==> src/rtl/muldiv_pkg.sv <==
// Shared constants for the EX-stage iterative multiply/divide unit.
// Op encodings, FSM state codes, iteration count and divide-by-zero quotient.
package muldiv_pkg;

    localparam logic [1:0] OP_MULTU = 2'b00;
    localparam logic [1:0] OP_MULT  = 2'b01;
    localparam logic [1:0] OP_DIVU  = 2'b10;
    localparam logic [1:0] OP_DIV   = 2'b11;

    typedef logic [1:0] state_t;
    localparam state_t S_IDLE = 2'd0;
    localparam state_t S_CALC = 2'd1;
    localparam state_t S_FIX  = 2'd2;
    localparam state_t S_DONE = 2'd3;

    localparam int          MULDIV_ITER = 32;
    localparam logic [31:0] DIV0_QUOT   = 32'hFFFF_FFFF;

    // Two's-complement magnitude when neg is set, pass-through otherwise.
    function automatic logic [31:0] mag(input logic [31:0] v, input logic neg);
        return neg ? (~v + 32'd1) : v;
    endfunction

endpackage

==> src/rtl/muldiv_step.sv <==
// One radix-2 step: shift-add multiply or restoring shift-subtract divide
// on a 64-bit {hi, lo} accumulator.
module muldiv_step (
    input  logic        div_i,
    input  logic [63:0] acc_i,
    input  logic [31:0] opnd_i,
    output logic [63:0] acc_o
);

    logic [32:0] sum;
    logic [32:0] rem;
    logic [31:0] diff;

    // Remainder is 33 bits after the shift; when it is >= the divisor the
    // difference always fits in 32 bits, so a 32-bit subtract is exact.
    always_comb begin
        sum  = {1'b0, acc_i[63:32]} + (acc_i[0] ? {1'b0, opnd_i} : 33'd0);
        rem  = acc_i[63:31];
        diff = rem[31:0] - opnd_i;
        if (div_i) begin
            if (rem >= {1'b0, opnd_i}) begin
                acc_o = {diff, acc_i[30:0], 1'b1};
            end else begin
                acc_o = {rem[31:0], acc_i[30:0], 1'b0};
            end
        end else begin
            acc_o = {sum, acc_i[31:1]};
        end
    end

endmodule

==> src/rtl/ex_muldiv.sv <==
// EX-stage iterative MULT/MULTU/DIV/DIVU unit, 34-cycle latency, stalls ID/EX.
// Signed ops are available only when MULDIV_SIGNED_EN is defined.
module ex_muldiv
    import muldiv_pkg::*;
(
    input  logic        clk_i,
    input  logic        rst_i,
    input  logic        start_i,
    input  logic [1:0]  op_i,
    input  logic [31:0] data1_i,
    input  logic [31:0] data2_i,
    output logic        stall_o,
    output logic        done_o,
    output logic [31:0] hi_o,
    output logic [31:0] lo_o
);

`ifdef MULDIV_SIGNED_EN
    localparam logic SIGNED_EN = 1'b1;
`else
    localparam logic SIGNED_EN = 1'b0;
`endif

    state_t      state_q, state_d;
    logic [4:0]  cnt_q, cnt_d;
    logic [63:0] acc_q, acc_d;
    logic [31:0] opnd_q, opnd_d;
    logic        div_q, div_d;
    logic        sgn_q, sgn_d;
    logic        s1_q, s1_d;
    logic        s2_q, s2_d;
    logic        dz_q, dz_d;
    logic [31:0] hi_q, hi_d;
    logic [31:0] lo_q, lo_d;

    logic        in_sgn;
    logic [31:0] mag1, mag2;
    logic [63:0] step_acc;
    logic [63:0] prod_fix;
    logic [31:0] quo_fix, rem_fix;

    assign in_sgn = SIGNED_EN & op_i[0];
    assign mag1   = mag(data1_i, in_sgn & data1_i[31]);
    assign mag2   = mag(data2_i, in_sgn & data2_i[31]);

    muldiv_step u_step (
        .div_i  (div_q),
        .acc_i  (acc_q),
        .opnd_i (opnd_q),
        .acc_o  (step_acc)
    );

    // Sign correction; a zero divisor keeps the all-ones quotient, and the
    // remainder negation restores the dividend as supplied.
    always_comb begin
        prod_fix = (sgn_q & (s1_q ^ s2_q)) ? (~acc_q + 64'd1) : acc_q;
        rem_fix  = (sgn_q & s1_q) ? (~acc_q[63:32] + 32'd1) : acc_q[63:32];
        if (dz_q) begin
            quo_fix = DIV0_QUOT;
        end else if (sgn_q & (s1_q ^ s2_q)) begin
            quo_fix = ~acc_q[31:0] + 32'd1;
        end else begin
            quo_fix = acc_q[31:0];
        end
    end

    always_comb begin
        state_d = state_q;
        cnt_d   = cnt_q;
        acc_d   = acc_q;
        opnd_d  = opnd_q;
        div_d   = div_q;
        sgn_d   = sgn_q;
        s1_d    = s1_q;
        s2_d    = s2_q;
        dz_d    = dz_q;
        hi_d    = hi_q;
        lo_d    = lo_q;
        case (state_q)
            S_IDLE: begin
                if (start_i) begin
                    state_d = S_CALC;
                    cnt_d   = 5'd0;
                    div_d   = op_i[1];
                    sgn_d   = in_sgn;
                    s1_d    = in_sgn & data1_i[31];
                    s2_d    = in_sgn & data2_i[31];
                    dz_d    = (data2_i == 32'd0);
                    opnd_d  = op_i[1] ? mag2 : mag1;
                    acc_d   = {32'd0, (op_i[1] ? mag1 : mag2)};
                end
            end
            S_CALC: begin
                acc_d = step_acc;
                cnt_d = cnt_q + 5'd1;
                if (cnt_q == 5'(MULDIV_ITER - 1)) begin
                    state_d = S_FIX;
                end
            end
            S_FIX: begin
                state_d = S_DONE;
                if (div_q) begin
                    hi_d = rem_fix;
                    lo_d = quo_fix;
                end else begin
                    hi_d = prod_fix[63:32];
                    lo_d = prod_fix[31:0];
                end
            end
            S_DONE: begin
                state_d = S_IDLE;
            end
            default: begin
                state_d = S_IDLE;
            end
        endcase
    end

    always_ff @(posedge clk_i) begin
        if (rst_i) begin
            state_q <= S_IDLE;
            cnt_q   <= 5'd0;
            acc_q   <= 64'd0;
            opnd_q  <= 32'd0;
            div_q   <= 1'b0;
            sgn_q   <= 1'b0;
            s1_q    <= 1'b0;
            s2_q    <= 1'b0;
            dz_q    <= 1'b0;
            hi_q    <= 32'd0;
            lo_q    <= 32'd0;
        end else begin
            state_q <= state_d;
            cnt_q   <= cnt_d;
            acc_q   <= acc_d;
            opnd_q  <= opnd_d;
            div_q   <= div_d;
            sgn_q   <= sgn_d;
            s1_q    <= s1_d;
            s2_q    <= s2_d;
            dz_q    <= dz_d;
            hi_q    <= hi_d;
            lo_q    <= lo_d;
        end
    end

    assign stall_o = ((state_q == S_IDLE) & start_i) | (state_q == S_CALC) | (state_q == S_FIX);
    assign done_o  = (state_q == S_DONE);
    assign hi_o    = hi_q;
    assign lo_o    = lo_q;

endmodule

==> config.mk <==
export PLATFORM = asap7
export DESIGN_NAME = ex_muldiv
export DESIGN_NICKNAME = d
export VERILOG_FILES = /design/src/rtl/muldiv_pkg.sv /design/src/rtl/muldiv_step.sv /design/src/rtl/ex_muldiv.sv
export SDC_FILE = /design/constraint.sdc
export NUM_CORES = 1
export LEC_CHECK = 0
export BUFFER_PORTS_ARGS = -buffer_cell BUFx2_ASAP7_75t_R
export CAP_MARGIN = 20
export CORE_MARGIN = 1
export CORE_UTILIZATION = 30
export CORNER = TC
export DETAILED_ROUTE_END_ITERATION = 7
export GPL_ROUTABILITY_DRIVEN = 0
export PLACE_DENSITY_LB_ADDON = 0.05
export SLEW_MARGIN = 5
export SYNTH_ARGS = -nofsm -noshare
export SYNTH_HDL_FRONTEND = slang
export SYNTH_HIERARCHICAL = 1
export SYNTH_MINIMUM_KEEP_SIZE = 0
export SYNTH_SLANG_ARGS = --single-unit
export TNS_END_PERCENT = 1
==> constraint.sdc <==
# times in ps, capacitances in fF
create_clock -name clk_i -period 1310 [get_ports clk_i]
set_clock_uncertainty 20 [all_clocks]
set_input_delay 131 -clock clk_i [delete_from_list [all_inputs] [get_ports clk_i]]
set_output_delay 131 -clock clk_i [all_outputs]
set_load 10 [all_outputs]
**Word level (Yosys, flattened, before mapping)**

Cells that the tools add are included.

- Register bits after elaboration: 169
- Output and inout bits: 66
- Input bits: 69

- Bitwise logic cells: 3
- Add/sub/neg operators: 3
- Equality and inequality tests: 6
- Reduce and logical (&&, ||, !) cells: 6
- Multiplexer cells: 14
- $lt $le $gt $ge: 1

Operators by type and width:

| kind | count |
|---|---|
| two-way mux 64 bit | 3 |
| two-way mux 32 bit | 5 |
| case mux 64 bit (2 select lines) | 1 |
| adder 32 x 33 -> 33 bit | 1 |
| >= comparator 33 x 32 -> 1 bit | 1 |
| logical NOT 32 bit | 1 |
| subtractor 32 bit | 1 |
| case mux 5 bit (2 select lines) | 1 |
| case mux 2 bit (4 select lines) | 1 |
| AND reduction 2 bit | 3 |
| adder 5 x 1 -> 5 bit, second input constant | 1 |
| equality test 5 bit, second input constant | 1 |
| two-way mux 5 bit | 1 |
| equality test 2 bit, second input constant | 2 |
| two-way mux 2 bit | 2 |
| != test 2 bit, second input constant | 2 |
| equality test 2 x 1 -> 1 bit, second input constant | 1 |
| logical NOT 2 bit | 1 |
| OR 1 bit | 2 |
| nonzero test 2 bit | 1 |
| bitwise AND 1 bit | 1 |

**Logic depth before layout (Yosys ltp)**

Gate-level depths: netlist of the first run.

- Word-level depth: 4
- Gate-level depth with buffers: 22
- Mapped depth without buffers: 16

**By module**

The synthesis of the first run kept the hierarchy.

By module, submodules not included:

| module | cells an instance | area each (um2) | instances | seq. area each (um2) |
|---|---|---|---|---|
| ex_muldiv | 984 | 124.732 | 1 | 49.280 |
| muldiv_step | 967 | 102.439 | 1 | 0.000 |

**Worst setup path before layout of the first run**

OpenSTA, ideal clock, no wires.

- Kind: reg2reg
- Start: register acc_q[0]
- End: register acc_q[61]
- Period minus slack after synthesis: 700.0 ps
- Required time: 1272.8 ps
- Arrival time: 662.9 ps
- Buffers on the path: 6
- Cell stages (with the launch flop): 23
- Setup slack: 610.0 ps
- Library setup time: 17.2 ps
- Cell sequence: DFFHQNx1 -> INVx1 -> BUFx2 -> BUFx2 -> BUFx2 -> BUFx2 -> BUFx2 -> BUFx2 -> AND3x1 -> INVx1 -> FAx1 -> MAJx2 -> AO222x2 -> OA31x2 -> OA211x2 -> OA211x2 -> OR3x1 -> AO221x1 -> XNOR2x2 -> NAND2x1 -> OA31x2 -> AO21x1 -> AND2x2

- Cells in the longest elaborated chain, start to end: 4

RTL lines:

| element | RTL line | text |
|---|---|---|
| from (decl) | ex_muldiv.sv:26 | `logic [63:0] acc_q, acc_d;` |
| from (signal assigned) | ex_muldiv.sv:123 | `acc_q <= 64'd0;` |
| from (signal assigned) | ex_muldiv.sv:135 | `acc_q <= acc_d;` |
| two-way mux 32 bit | muldiv_step.sv:17 | `sum = {1'b0, acc_i[63:32]} + (acc_i[0] ? {1'b0, opnd_i} : 33'd0);` |
| adder 32 x 33 -> 33 bit | muldiv_step.sv:17 |  |
| two-way mux 64 bit | muldiv_step.sv:20 | `if (div_i) begin` |
| named net step_acc[61] | ex_muldiv.sv:38 | `logic [63:0] step_acc;` |
| case mux 64 bit (2 select lines) | ex_muldiv.sv:79 | `case (state_q)` |

The timed path passes the listed nets, and every way through them passes these cells.
A chain may end at the register's enable or synchronous reset.

**Worst setup path after layout of the first run**

- Start: register acc_q[42]
- End: register acc_q[60]

- Cells in the longest elaborated chain, start to end: 4
- Elaborated cells between the ends (all ways): 6
- Classes of those cells: add/sub (2); order compare (1); mux (3)

RTL lines:

| element | RTL line | text |
|---|---|---|
| subtractor 32 bit or >= comparator 33 x 32 -> 1 bit (tied branches) | muldiv_step.sv:19, muldiv_step.sv:21 |  |
| two-way mux 64 bit | muldiv_step.sv:21 | `if (rem >= {1'b0, opnd_i}) begin` |
| two-way mux 64 bit * | muldiv_step.sv:20 |  |
| named net step_acc[60] | ex_muldiv.sv:38 |  |
| case mux 64 bit (2 select lines) * | ex_muldiv.sv:79 |  |

The timed path passes the listed nets; every way through them passes the cells marked *.

==> results of run 1 <==
cell type report:
| class | count | area [sq um] |
|---|---|---|
| flip-flops and latches | 169 | 49.3 |
| well taps | 253 | 7.38 |
| fillers | 3671 | 508 |
| clock inverters | 14 | 3.32 |
| clock buffers | 18 | 5.51 |
| multi-input cells | 1320 | 152 |
| inverters | 296 | 13.2 |
| repair buffers | 145 | 10.8 |
registers in the layout (all words and copies together) (netlist names):
| signal | cells |
|---|---|
| dz_q | 1 |
| div_q | 1 |
| lo_o | 32 |
| opnd_q | 32 |
| cnt_q | 5 |
| state_q | 2 |
| acc_q | 64 |
| hi_o | 32 |
synthesized netlist by cell type, types with 2 or more instances:
cell type / number / share of area [%]
AO33x2_ASAP7_75t_R: 2 / 0.13
MAJx2_ASAP7_75t_R: 45 / 2.6
AO21x1_ASAP7_75t_R: 143 / 5.5
INVx1_ASAP7_75t_R: 292 / 5.6
BUFx2_ASAP7_75t_R: 134 / 4.3
AO32x1_ASAP7_75t_R: 8 / 0.41
OR5x1_ASAP7_75t_R: 2 / 0.10
AO221x1_ASAP7_75t_R: 23 / 1.5
AND4x1_ASAP7_75t_R: 23 / 1.0
INVx2_ASAP7_75t_R: 2 / 0.051
NAND2x1_ASAP7_75t_R: 110 / 4.2
XOR2x2_ASAP7_75t_R: 22 / 1.6
OA21x2_ASAP7_75t_R: 72 / 3.2
NOR2x1_ASAP7_75t_R: 24 / 0.92
AND2x2_ASAP7_75t_R: 196 / 7.5
OA33x2_ASAP7_75t_R: 3 / 0.19
AOI221x1_ASAP7_75t_R: 33 / 3.0
OR2x2_ASAP7_75t_R: 13 / 0.50
AO31x2_ASAP7_75t_R: 5 / 0.51
OAI21x1_ASAP7_75t_R: 15 / 0.77
AO222x2_ASAP7_75t_R: 2 / 0.15
INVx4_ASAP7_75t_R: 2 / 0.077
AND5x1_ASAP7_75t_R: 16 / 0.82
AO211x2_ASAP7_75t_R: 2 / 0.21
OA31x2_ASAP7_75t_R: 8 / 0.77
BUFx6f_ASAP7_75t_R: 7 / 0.45
NOR3x1_ASAP7_75t_R: 3 / 0.21
FAx1_ASAP7_75t_R: 2 / 0.18
AOI211x1_ASAP7_75t_R: 69 / 5.3
OR3x1_ASAP7_75t_R: 74 / 2.8
OR4x1_ASAP7_75t_R: 13 / 0.58
BUFx3_ASAP7_75t_R: 17 / 0.65
NAND3x1_ASAP7_75t_R: 3 / 0.21
AO22x1_ASAP7_75t_R: 7 / 0.40
BUFx4f_ASAP7_75t_R: 8 / 0.41
XNOR2x2_ASAP7_75t_R: 108 / 7.6
AOI21x1_ASAP7_75t_R: 18 / 0.92
OA211x2_ASAP7_75t_R: 147 / 7.5
AND3x1_ASAP7_75t_R: 82 / 3.2
XNOR2x1_ASAP7_75t_R: 19 / 1.5
DFFHQNx1_ASAP7_75t_R: 169 / 22
per-layer routing:
layer	routed length (um)	up-vias
M3	3050	577
M5	92	0
M1	-	6661
M7	0	-
M2	3090	9802
M4	370	82
M6	0	0
report_power, final:
part / leakage (nW) / internal [mW] / switching (mW)
Sequential: 37.7 / 0.177 / 0.0103
Combinational: 180 / 0.107 / 0.151
Clock: 11.0 / 0.0982 / 0.0838
cells by family after synthesis:
| logic type | Yosys count |
|---|---|
| compound gates | 562 |
| xor+xnor | 149 |
| fa+ha+maj | 47 |
| buf+inv | 462 |
| flops | 169 |
| simple gates | 562 |
worst max-delay path: stages (launching register included):
cell	delay [ps]
DFFHQNx1_ASAP7_75t_R	48
INVx1_ASAP7_75t_R	67
XNOR2x2_ASAP7_75t_R	56
AND2x2_ASAP7_75t_R	30
AND3x1_ASAP7_75t_R	28
AOI211x1_ASAP7_75t_R	19
OA221x2_ASAP7_75t_R	51
OA211x2_ASAP7_75t_R	37
AO33x2_ASAP7_75t_R	76
NOR2x1_ASAP7_75t_R	91
AND5x1_ASAP7_75t_R	62
OA31x2_ASAP7_75t_R	28
AO21x1_ASAP7_75t_R	18
AND2x2_ASAP7_75t_R	20
worst min path at each step:
stage / endpoint / from / slack, ps / cells after the start
2_1_floorplan: opnd_q[23] / opnd_q[23] / 36 / 1
3_3_place_gp: opnd_q[2] / opnd_q[2] / 39 / 1
3_5_place_dp: opnd_q[0] / opnd_q[0] / 38 / 1
4_1_cts: lo_o[12] / acc_q[12] / 39 / 1
5_1_grt: lo_o[12] / acc_q[12] / 41 / 1
6_report: opnd_q[0] / opnd_q[0] / 38 / 1
cells in the final DEF (no fill, tap or decap), drive strengths merged, types with 16 or more instances in the layout:
| cell | instances |
|---|---|
| INV | 302 |
| AND2 | 197 |
| DFFHQN | 169 |
| BUF | 163 |
| OA211 | 147 |
| AO21 | 144 |
| XNOR2 | 127 |
| NAND2 | 110 |
| AND3 | 83 |
| OR3 | 74 |
| OA21 | 72 |
| AOI211 | 69 |
| MAJ | 45 |
| AOI221 | 33 |
| NOR2 | 24 |
| AND4 | 23 |
| AO221 | 23 |
| XOR2 | 22 |
| AOI21 | 18 |
| AND5 | 16 |
per-stage QoR:
stage | cells | total power, mW | util (%)
CTS | 2215 | 0.632 | 32.2
floorplan | 1951 | 0.418 | -
global placement | 2183 | 0.451 | 31.0
finish | 2215 | 0.627 | 32.2
detailed placement | 2183 | 0.451 | 31.0
global route | 2215 | 0.649 | 32.2
==> results.txt, run 1 <==
- Final setup fails: 0
- Of the total synthesized cell area, the portion taken by full adders, half adders and majority gates is about 2.8%.
* Top FF cell, synth: DFFHQNx1_ASAP7_75t_R
- Post-synthesis to final-layout area growth: 6.12%
- I/O Buffers: approximately 130
- Die area: a little under 900 sq um
* Wire length per cell: 2.98 um
- The routed design has between 6000 and 7000 um of wire.
- Type of the worst setup path: reg -> reg
- Maximum number of pins on one net before global-route repair: 68
- STA puts the critical path data required time at 1358 ps.
- A synthesized cell averages roughly 0.12 sq um.
- M3 track demand over resource: about 17%
* Fraction of final layout cells sized beyond drive strength 1: about two fifths
- Summing every instance area after synthesis gives 227 sq um.
- For this design the top-level I/O count stands at 135.
- Worst setup path startpoint: acc_q[42]
- Detailed placement finished with a half-perimeter wire length of 4760 um.
- TritonCTS built the clock tree.
* Via density per instance: 7.73
- Fmax: ~1.4 GHz
- Clock tree sinks: 169
* M2 routing resource usage after global routing: between 20% and 30%
- Die Ht: between 20 and 30 um
* Die Span X: around 30 um
* Dominant combinational cell family by area after synthesis: compound AO/OA/AOI/OAI gates
- Wire length of the first global-routing pass: 9530 um
* Final cell area excluding filler cells: between 200 and 250 sq um
- The clock passes through at most 2 buffers.
- H-Tree Depth: 4
- Total via count in the routed design: 17100
- First-pass iteration count of the detailed router: 4
* Final antenna-violating net count: 0
- Start of the worst register-to-register path: acc_q[42]
- Setup repair after global routing left no endpoint under its margin.
* Setup Total Neg Slack: 0 ps
* DRC violation count after routing: 0
- Count of state elements after synthesis: approximately 170
- Worst Reg2Reg Path Length in Cells: 13
- Yosys cell types: between 40 and 50
- After clock tree synthesis, the clock-pin slew on the worst setup and hold paths is roughly 15 ps.
- The later pin in the worst-skew pair is clocked with a latency of a little under 90 ps.
* Critical Path AT: roughly 740 ps
* Via count of the first global-routing pass: 15500
* Total grt overflow: 0
- The placed instances occupy a cell area of approximately 230 sq um.
- At the pin with the least slew margin, the transition time is between 200 and 250 ps.
- Clock tree synthesis inserted a total of 17 buffers.
- The number of antenna diodes in the final layout is 0.
* Net count, final: between 2000 and 2500
- The run finished with clean final reports.
- Kind of end point of the critical path: flip-flop
- Yosys printed 33 warnings.
- FP Rows: around 100
- The initial utilization of the core area, before any placement, comes to a little under a third.
- The tightest min-delay check is of the reg -> reg type.
* Least setup slack across all paths after layout: between 600 and 700 ps
- Worst setup path endpoint: acc_q[60]
- The number of nets handed over by synthesis was just over 2000.
* Final Cycle Share: roughly 53%
- The endpoint identified for the worst register-to-register timing path is acc_q[60].
* Clock root cell: BUFx8_ASAP7_75t_R
* Hold bufs inserted after CTS: 0
* Number of gates resized after CTS: 0
- In this run the static leakage power is roughly 230 nW.
- M4 global-route usage: under 10%
- Xor and xnor fraction of the mapped netlist area: a little over a tenth
- Number of maximum-capacitance constraint violations: 0
* Number of max-slew violations in the final report: 0
- Compound-cell area share of the yosys netlist: 30.9%
- Grt peak-use layer: M2
- Post-CTS timing repair inserted 0 buffers for setup.
- Total routing usage reported by global routing: under 10%
* Place WS: between 600 and 700 ps
- The worst path needs roughly 690 ps of the cycle, external delays included.
* PwrDens: about 2600 mW/mm^2
- The number of hold violations in the final report is 0.
- Setup slack of the most critical reg-to-reg path: about 600 ps
* Post-synthesis instance total: a little under 2000
* Smallest hold slack: 37.9 ps
- In this run the standard cell core region covers about 750 sq um.
- Area fraction in and, or, nand and nor cells after synthesis: between 20% and 30%
* Post-synthesis sequential area ratio: 21.7%
* Kind of launch point of the worst setup path: flip-flop
* Violation count after the first detailed-route iteration: 371
- Post-synthesis async set-or-reset flop share: 0%
- Of all nets on the critical path, the largest fanout is 23.
- The worst-case IR drop observed on VDD is 0.00132 V.
- Worst max-slew margin expressed relative to the limit: 26.2%
(Power assumes the default switching activity.)
==> inputs of run 2 (changes only) <==
Settings changed: ABC_AREA set to 1.
Clock period 1310 ps to 682 ps, I/O delays scaled along.
==> run 2 against run 1 <==
Compared with the run above:
- total power increased by 91%
- clock-buffer cell count grew 1
- hold slack worse by 33 ps
- largest power group unchanged
- critical path type unchanged
- final cell count rose by 18%
==> results.txt, run 2 <==
- Hold bufs inserted after CTS: 0
* Fraction of final layout cells sized beyond drive strength 1: around 27%
- Pin placement for this block handled roughly 140 I/O pins.
- Post-synthesis sequential area ratio: between 20% and 30%
* DRC violation count after routing: 0
- The path class of the tightest hold or removal check is in -> reg.
- Total routing usage reported by global routing: around 9.6%
- Highest cell delay on the worst timing path: between 60 and 70 ps
- The worst setup path is captured at a flip-flop.
- The number of global-route vias before repair was between 15000 and 20000.
- Register with the most flip-flops: acc_q
- Setup Total Neg Slack: 0 ps
* Final antenna-violating net count: 0
* Starting density of the core: 30.4%
* Number of nets in the synthesized netlist: roughly 2400
* Most frequent cell after synthesis: INVx1_ASAP7_75t_R
* Clock input transition at the sequential cells of the worst setup and hold paths: roughly 15 ps
- Global routing finished with a remaining overflow of 0.
* Top cells by count, synth: INVx1_ASAP7_75t_R, NAND2x1_ASAP7_75t_R, AOI21x1_ASAP7_75t_R
- After detailed routing, the average wire length per cell comes to 2.86 um.
* Count of fill cells added during filler insertion: 4200
- The final layout contains about 2400 nets.
- After synthesis the cells add up to about 250 sq um.
* Most frequent standard cell in the layout excluding fill and tap cells: INVx1_ASAP7_75t_R
- The repair_antennas step left the layout with diodes totalling 0.
- Die area: approximately 940 sq um
- Clock period minus final worst setup slack: about 540 ps
- Clock root cell: BUFx8_ASAP7_75t_R
- Summing all multi-input logic gate instances after layout gives between 150 and 200 sq um.
- TritonCTS clock tree: done
- CP max FO: 15
* Post-synthesis async set-or-reset flop share: 0%
- Clock latency of the later-clocked register in the worst-skew pair: around 87 ps
- The first global-routing pass estimated about 11000 um of wire.
- The number of placed instances, taps included, is between 2000 and 3000.
* Pin slew with the least headroom to its limit: around 260 ps
- Final-report hold violation count: 0
* Die Ht: slightly above 30 um
* H-Tree Depth: 4
- Share of the synthesized area in the top cell type: 20.0%
* FP Rows: around 110
* Run status: complete, no violations
* Unrepaired setup endpoints after global routing: false
* Type of the worst setup path: reg -> reg
- Standby leakage power: around 240 nW
- Walking the worst path, the cells encountered are INVx1 > XOR2x1 > NOR2x1 > NAND2x2 > NOR2x2 > NAND2x1 > OAI21x1 > AOI21x1 > BUFx3 > NOR2x1 > OAI21x1 > AND3x1 > AO21x1 > AND2x2.
- Count of state elements after synthesis: 169
* Yosys warns: 33
* Standard cell with the maximum stage delay on the critical path: DFFHQNx1_ASAP7_75t_R
- First-pass iteration count of the detailed router: 4
- Worst max-slew margin expressed relative to the limit: 17.8%
- Setup violations remaining at the end of the flow were counted as 0.
- Post-Syn Area per Cell: approximately 0.11 sq um
- PwrDens: 4610 mW/mm^2
- Number of max-slew violations in the final report: 0
- Via density per instance: about 7.1
- IR analysis of the VDD net gives a maximum drop of between 0.002 and 0.0025 V.
- Port buffering added 133 buffers.
- Clock tree synthesis inserted a total of 17 buffers.
* Maximum number of pins on one net before global-route repair: 76
- The wire-length estimate of the detail-placed layout is around 6000 um.
- Final Cycle Share: between 70% and 80%
- In the post-synthesis netlist, the biggest area contributors are DFFHQNx1_ASAP7_75t_R, AOI21x1_ASAP7_75t_R, NAND2x1_ASAP7_75t_R, OA21x2_ASAP7_75t_R, OAI21x1_ASAP7_75t_R.
* Library cell occupying the most area in the post-synthesis netlist: DFFHQNx1_ASAP7_75t_R
- Total via count in the routed design: around 19000
* Number of flip-flops in the largest register: 64
- The clock net in this run drives a total of approximately 170 sinks.
- Fmax: roughly 1.9 GHz
- Post-CTS Setup Repair Bufs: 0
- Footprint of the flip-flops and latches: just under 50 sq um
- Kind of launch point of the worst setup path: flip-flop
* Number of gates resized after CTS: 0
- Required time reported for the critical path endpoint: ~730 ps
* Final non-filler cell total: 2618
- Number of maximum-capacitance constraint violations: 0
- After technology mapping, the gate count stands at approximately 2300.
- The region available for standard cell placement spans about 810 sq um.
- The netlist uses 37 different library cells.
- Drt total wl: 7480 um
- Most used cells in the layout excluding fill and tap cells: INVx1_ASAP7_75t_R, NAND2x1_ASAP7_75t_R, AOI21x1_ASAP7_75t_R, NOR2x1_ASAP7_75t_R, AO21x1_ASAP7_75t_R
- Critical Path AT: a little under 600 ps
- The longest clock path from root to sink contains 2 buffers.
- For this run, the leading register cell type out of synthesis is DFFHQNx1_ASAP7_75t_R.
- Violation count after the first detailed-route iteration: approximately 300
- Post-synthesis to final-layout area growth: 5.56%
- The die is around 31 um wide.
==> run 2: changes by cell type in the layout (fill, tap and decap cells not counted), moves of 90 or more <==
cell,change
AOI21x1_ASAP7_75t_R,+197
NOR2x1_ASAP7_75t_R,+179
OAI21x1_ASAP7_75t_R,+147
OA21x2_ASAP7_75t_R,+120
OA211x2_ASAP7_75t_R,-115
NAND2x1_ASAP7_75t_R,+114
AND2x2_ASAP7_75t_R,-93
INVx1_ASAP7_75t_R,+93
XNOR2x2_ASAP7_75t_R,-90
==> run 2: logic make-up (layout without fill, tap and decap cells) <==
family	Yosys count	count (layout)	synth area share (%)
AO/OA/AOI/OAI	805	805	34.8
XOR/XNOR	73	73	4.80
adder cells (fa/ha/maj)	2	2	0.166
buffers and inverters	551	585	12.8
flip-flops	169	169	20.0
AND/OR/NAND/NOR	721	721	27.5
==> run 2: critical path: cells and delay by family, from the launching register on <==
family	cells	cell delay, ps
simple gates	7	172
flops	1	66
compound gates	4	109
xor+xnor	1	40
buf+inv	2	100
==> run 2: cell type report <==
| type | instances | share of cell area, % |
|---|---|---|
| Inverter | 398 | 6.83 |
| Sequential cell | 169 | 19.0 |
| Timing Repair Buffer | 156 | 4.61 |
| Multi-Input combinational cell | 1601 | 63.7 |
| Tap cell | 263 | 2.95 |
| Clock inverter | 12 | 0.802 |
| Clock buffer | 19 | 2.20 |
==> run 2: path summary, 6_finish.rpt <==
kind,start,endpoint,slack (ps),cells past startpoint
worst max-delay path,opnd_q[22],acc_q[35],143,14
worst min register to register,cnt_q[2],cnt_q[2],38,1
worst max register to register,opnd_q[22],acc_q[35],143,14
worst min-delay path,data1_i[16],opnd_q[16],5,4
==> run 2: layer usage <==
layer / GRT usage (%) / wire length, um / up-vias
M4: 1.87 / 287 / 97
M1: - / - / 7452
M3: 21.1 / 3940 / 536
M7: 0 / 0 / -
M2: 21.4 / 3100 / 10500
M5: 1.92 / 152 / 0
M6: 0 / 0 / 0
==> run 2: per-stage QoR <==
stage          utilization [%]  setup WS [ps]  hold slack, ps  instance area (sq um)  power, mW
4_1_cts                   32.0            143           0.528                    260       1.21
2_1_floorplan                -            246            36.5                    246      0.809
5_1_grt                   32.1            119         0.00862                    260       1.24
3_3_place_gp              31.1            143            38.3                    252      0.873
6_report                  32.1            143            4.62                    260       1.20
3_5_place_dp              31.1            144            38.8                    252      0.873
==> run 2: power breakdown <==
group	internal, mW	switching (mW)
Clock	0.189	0.148
Sequential	0.341	0.0139
Combinational	0.181	0.325
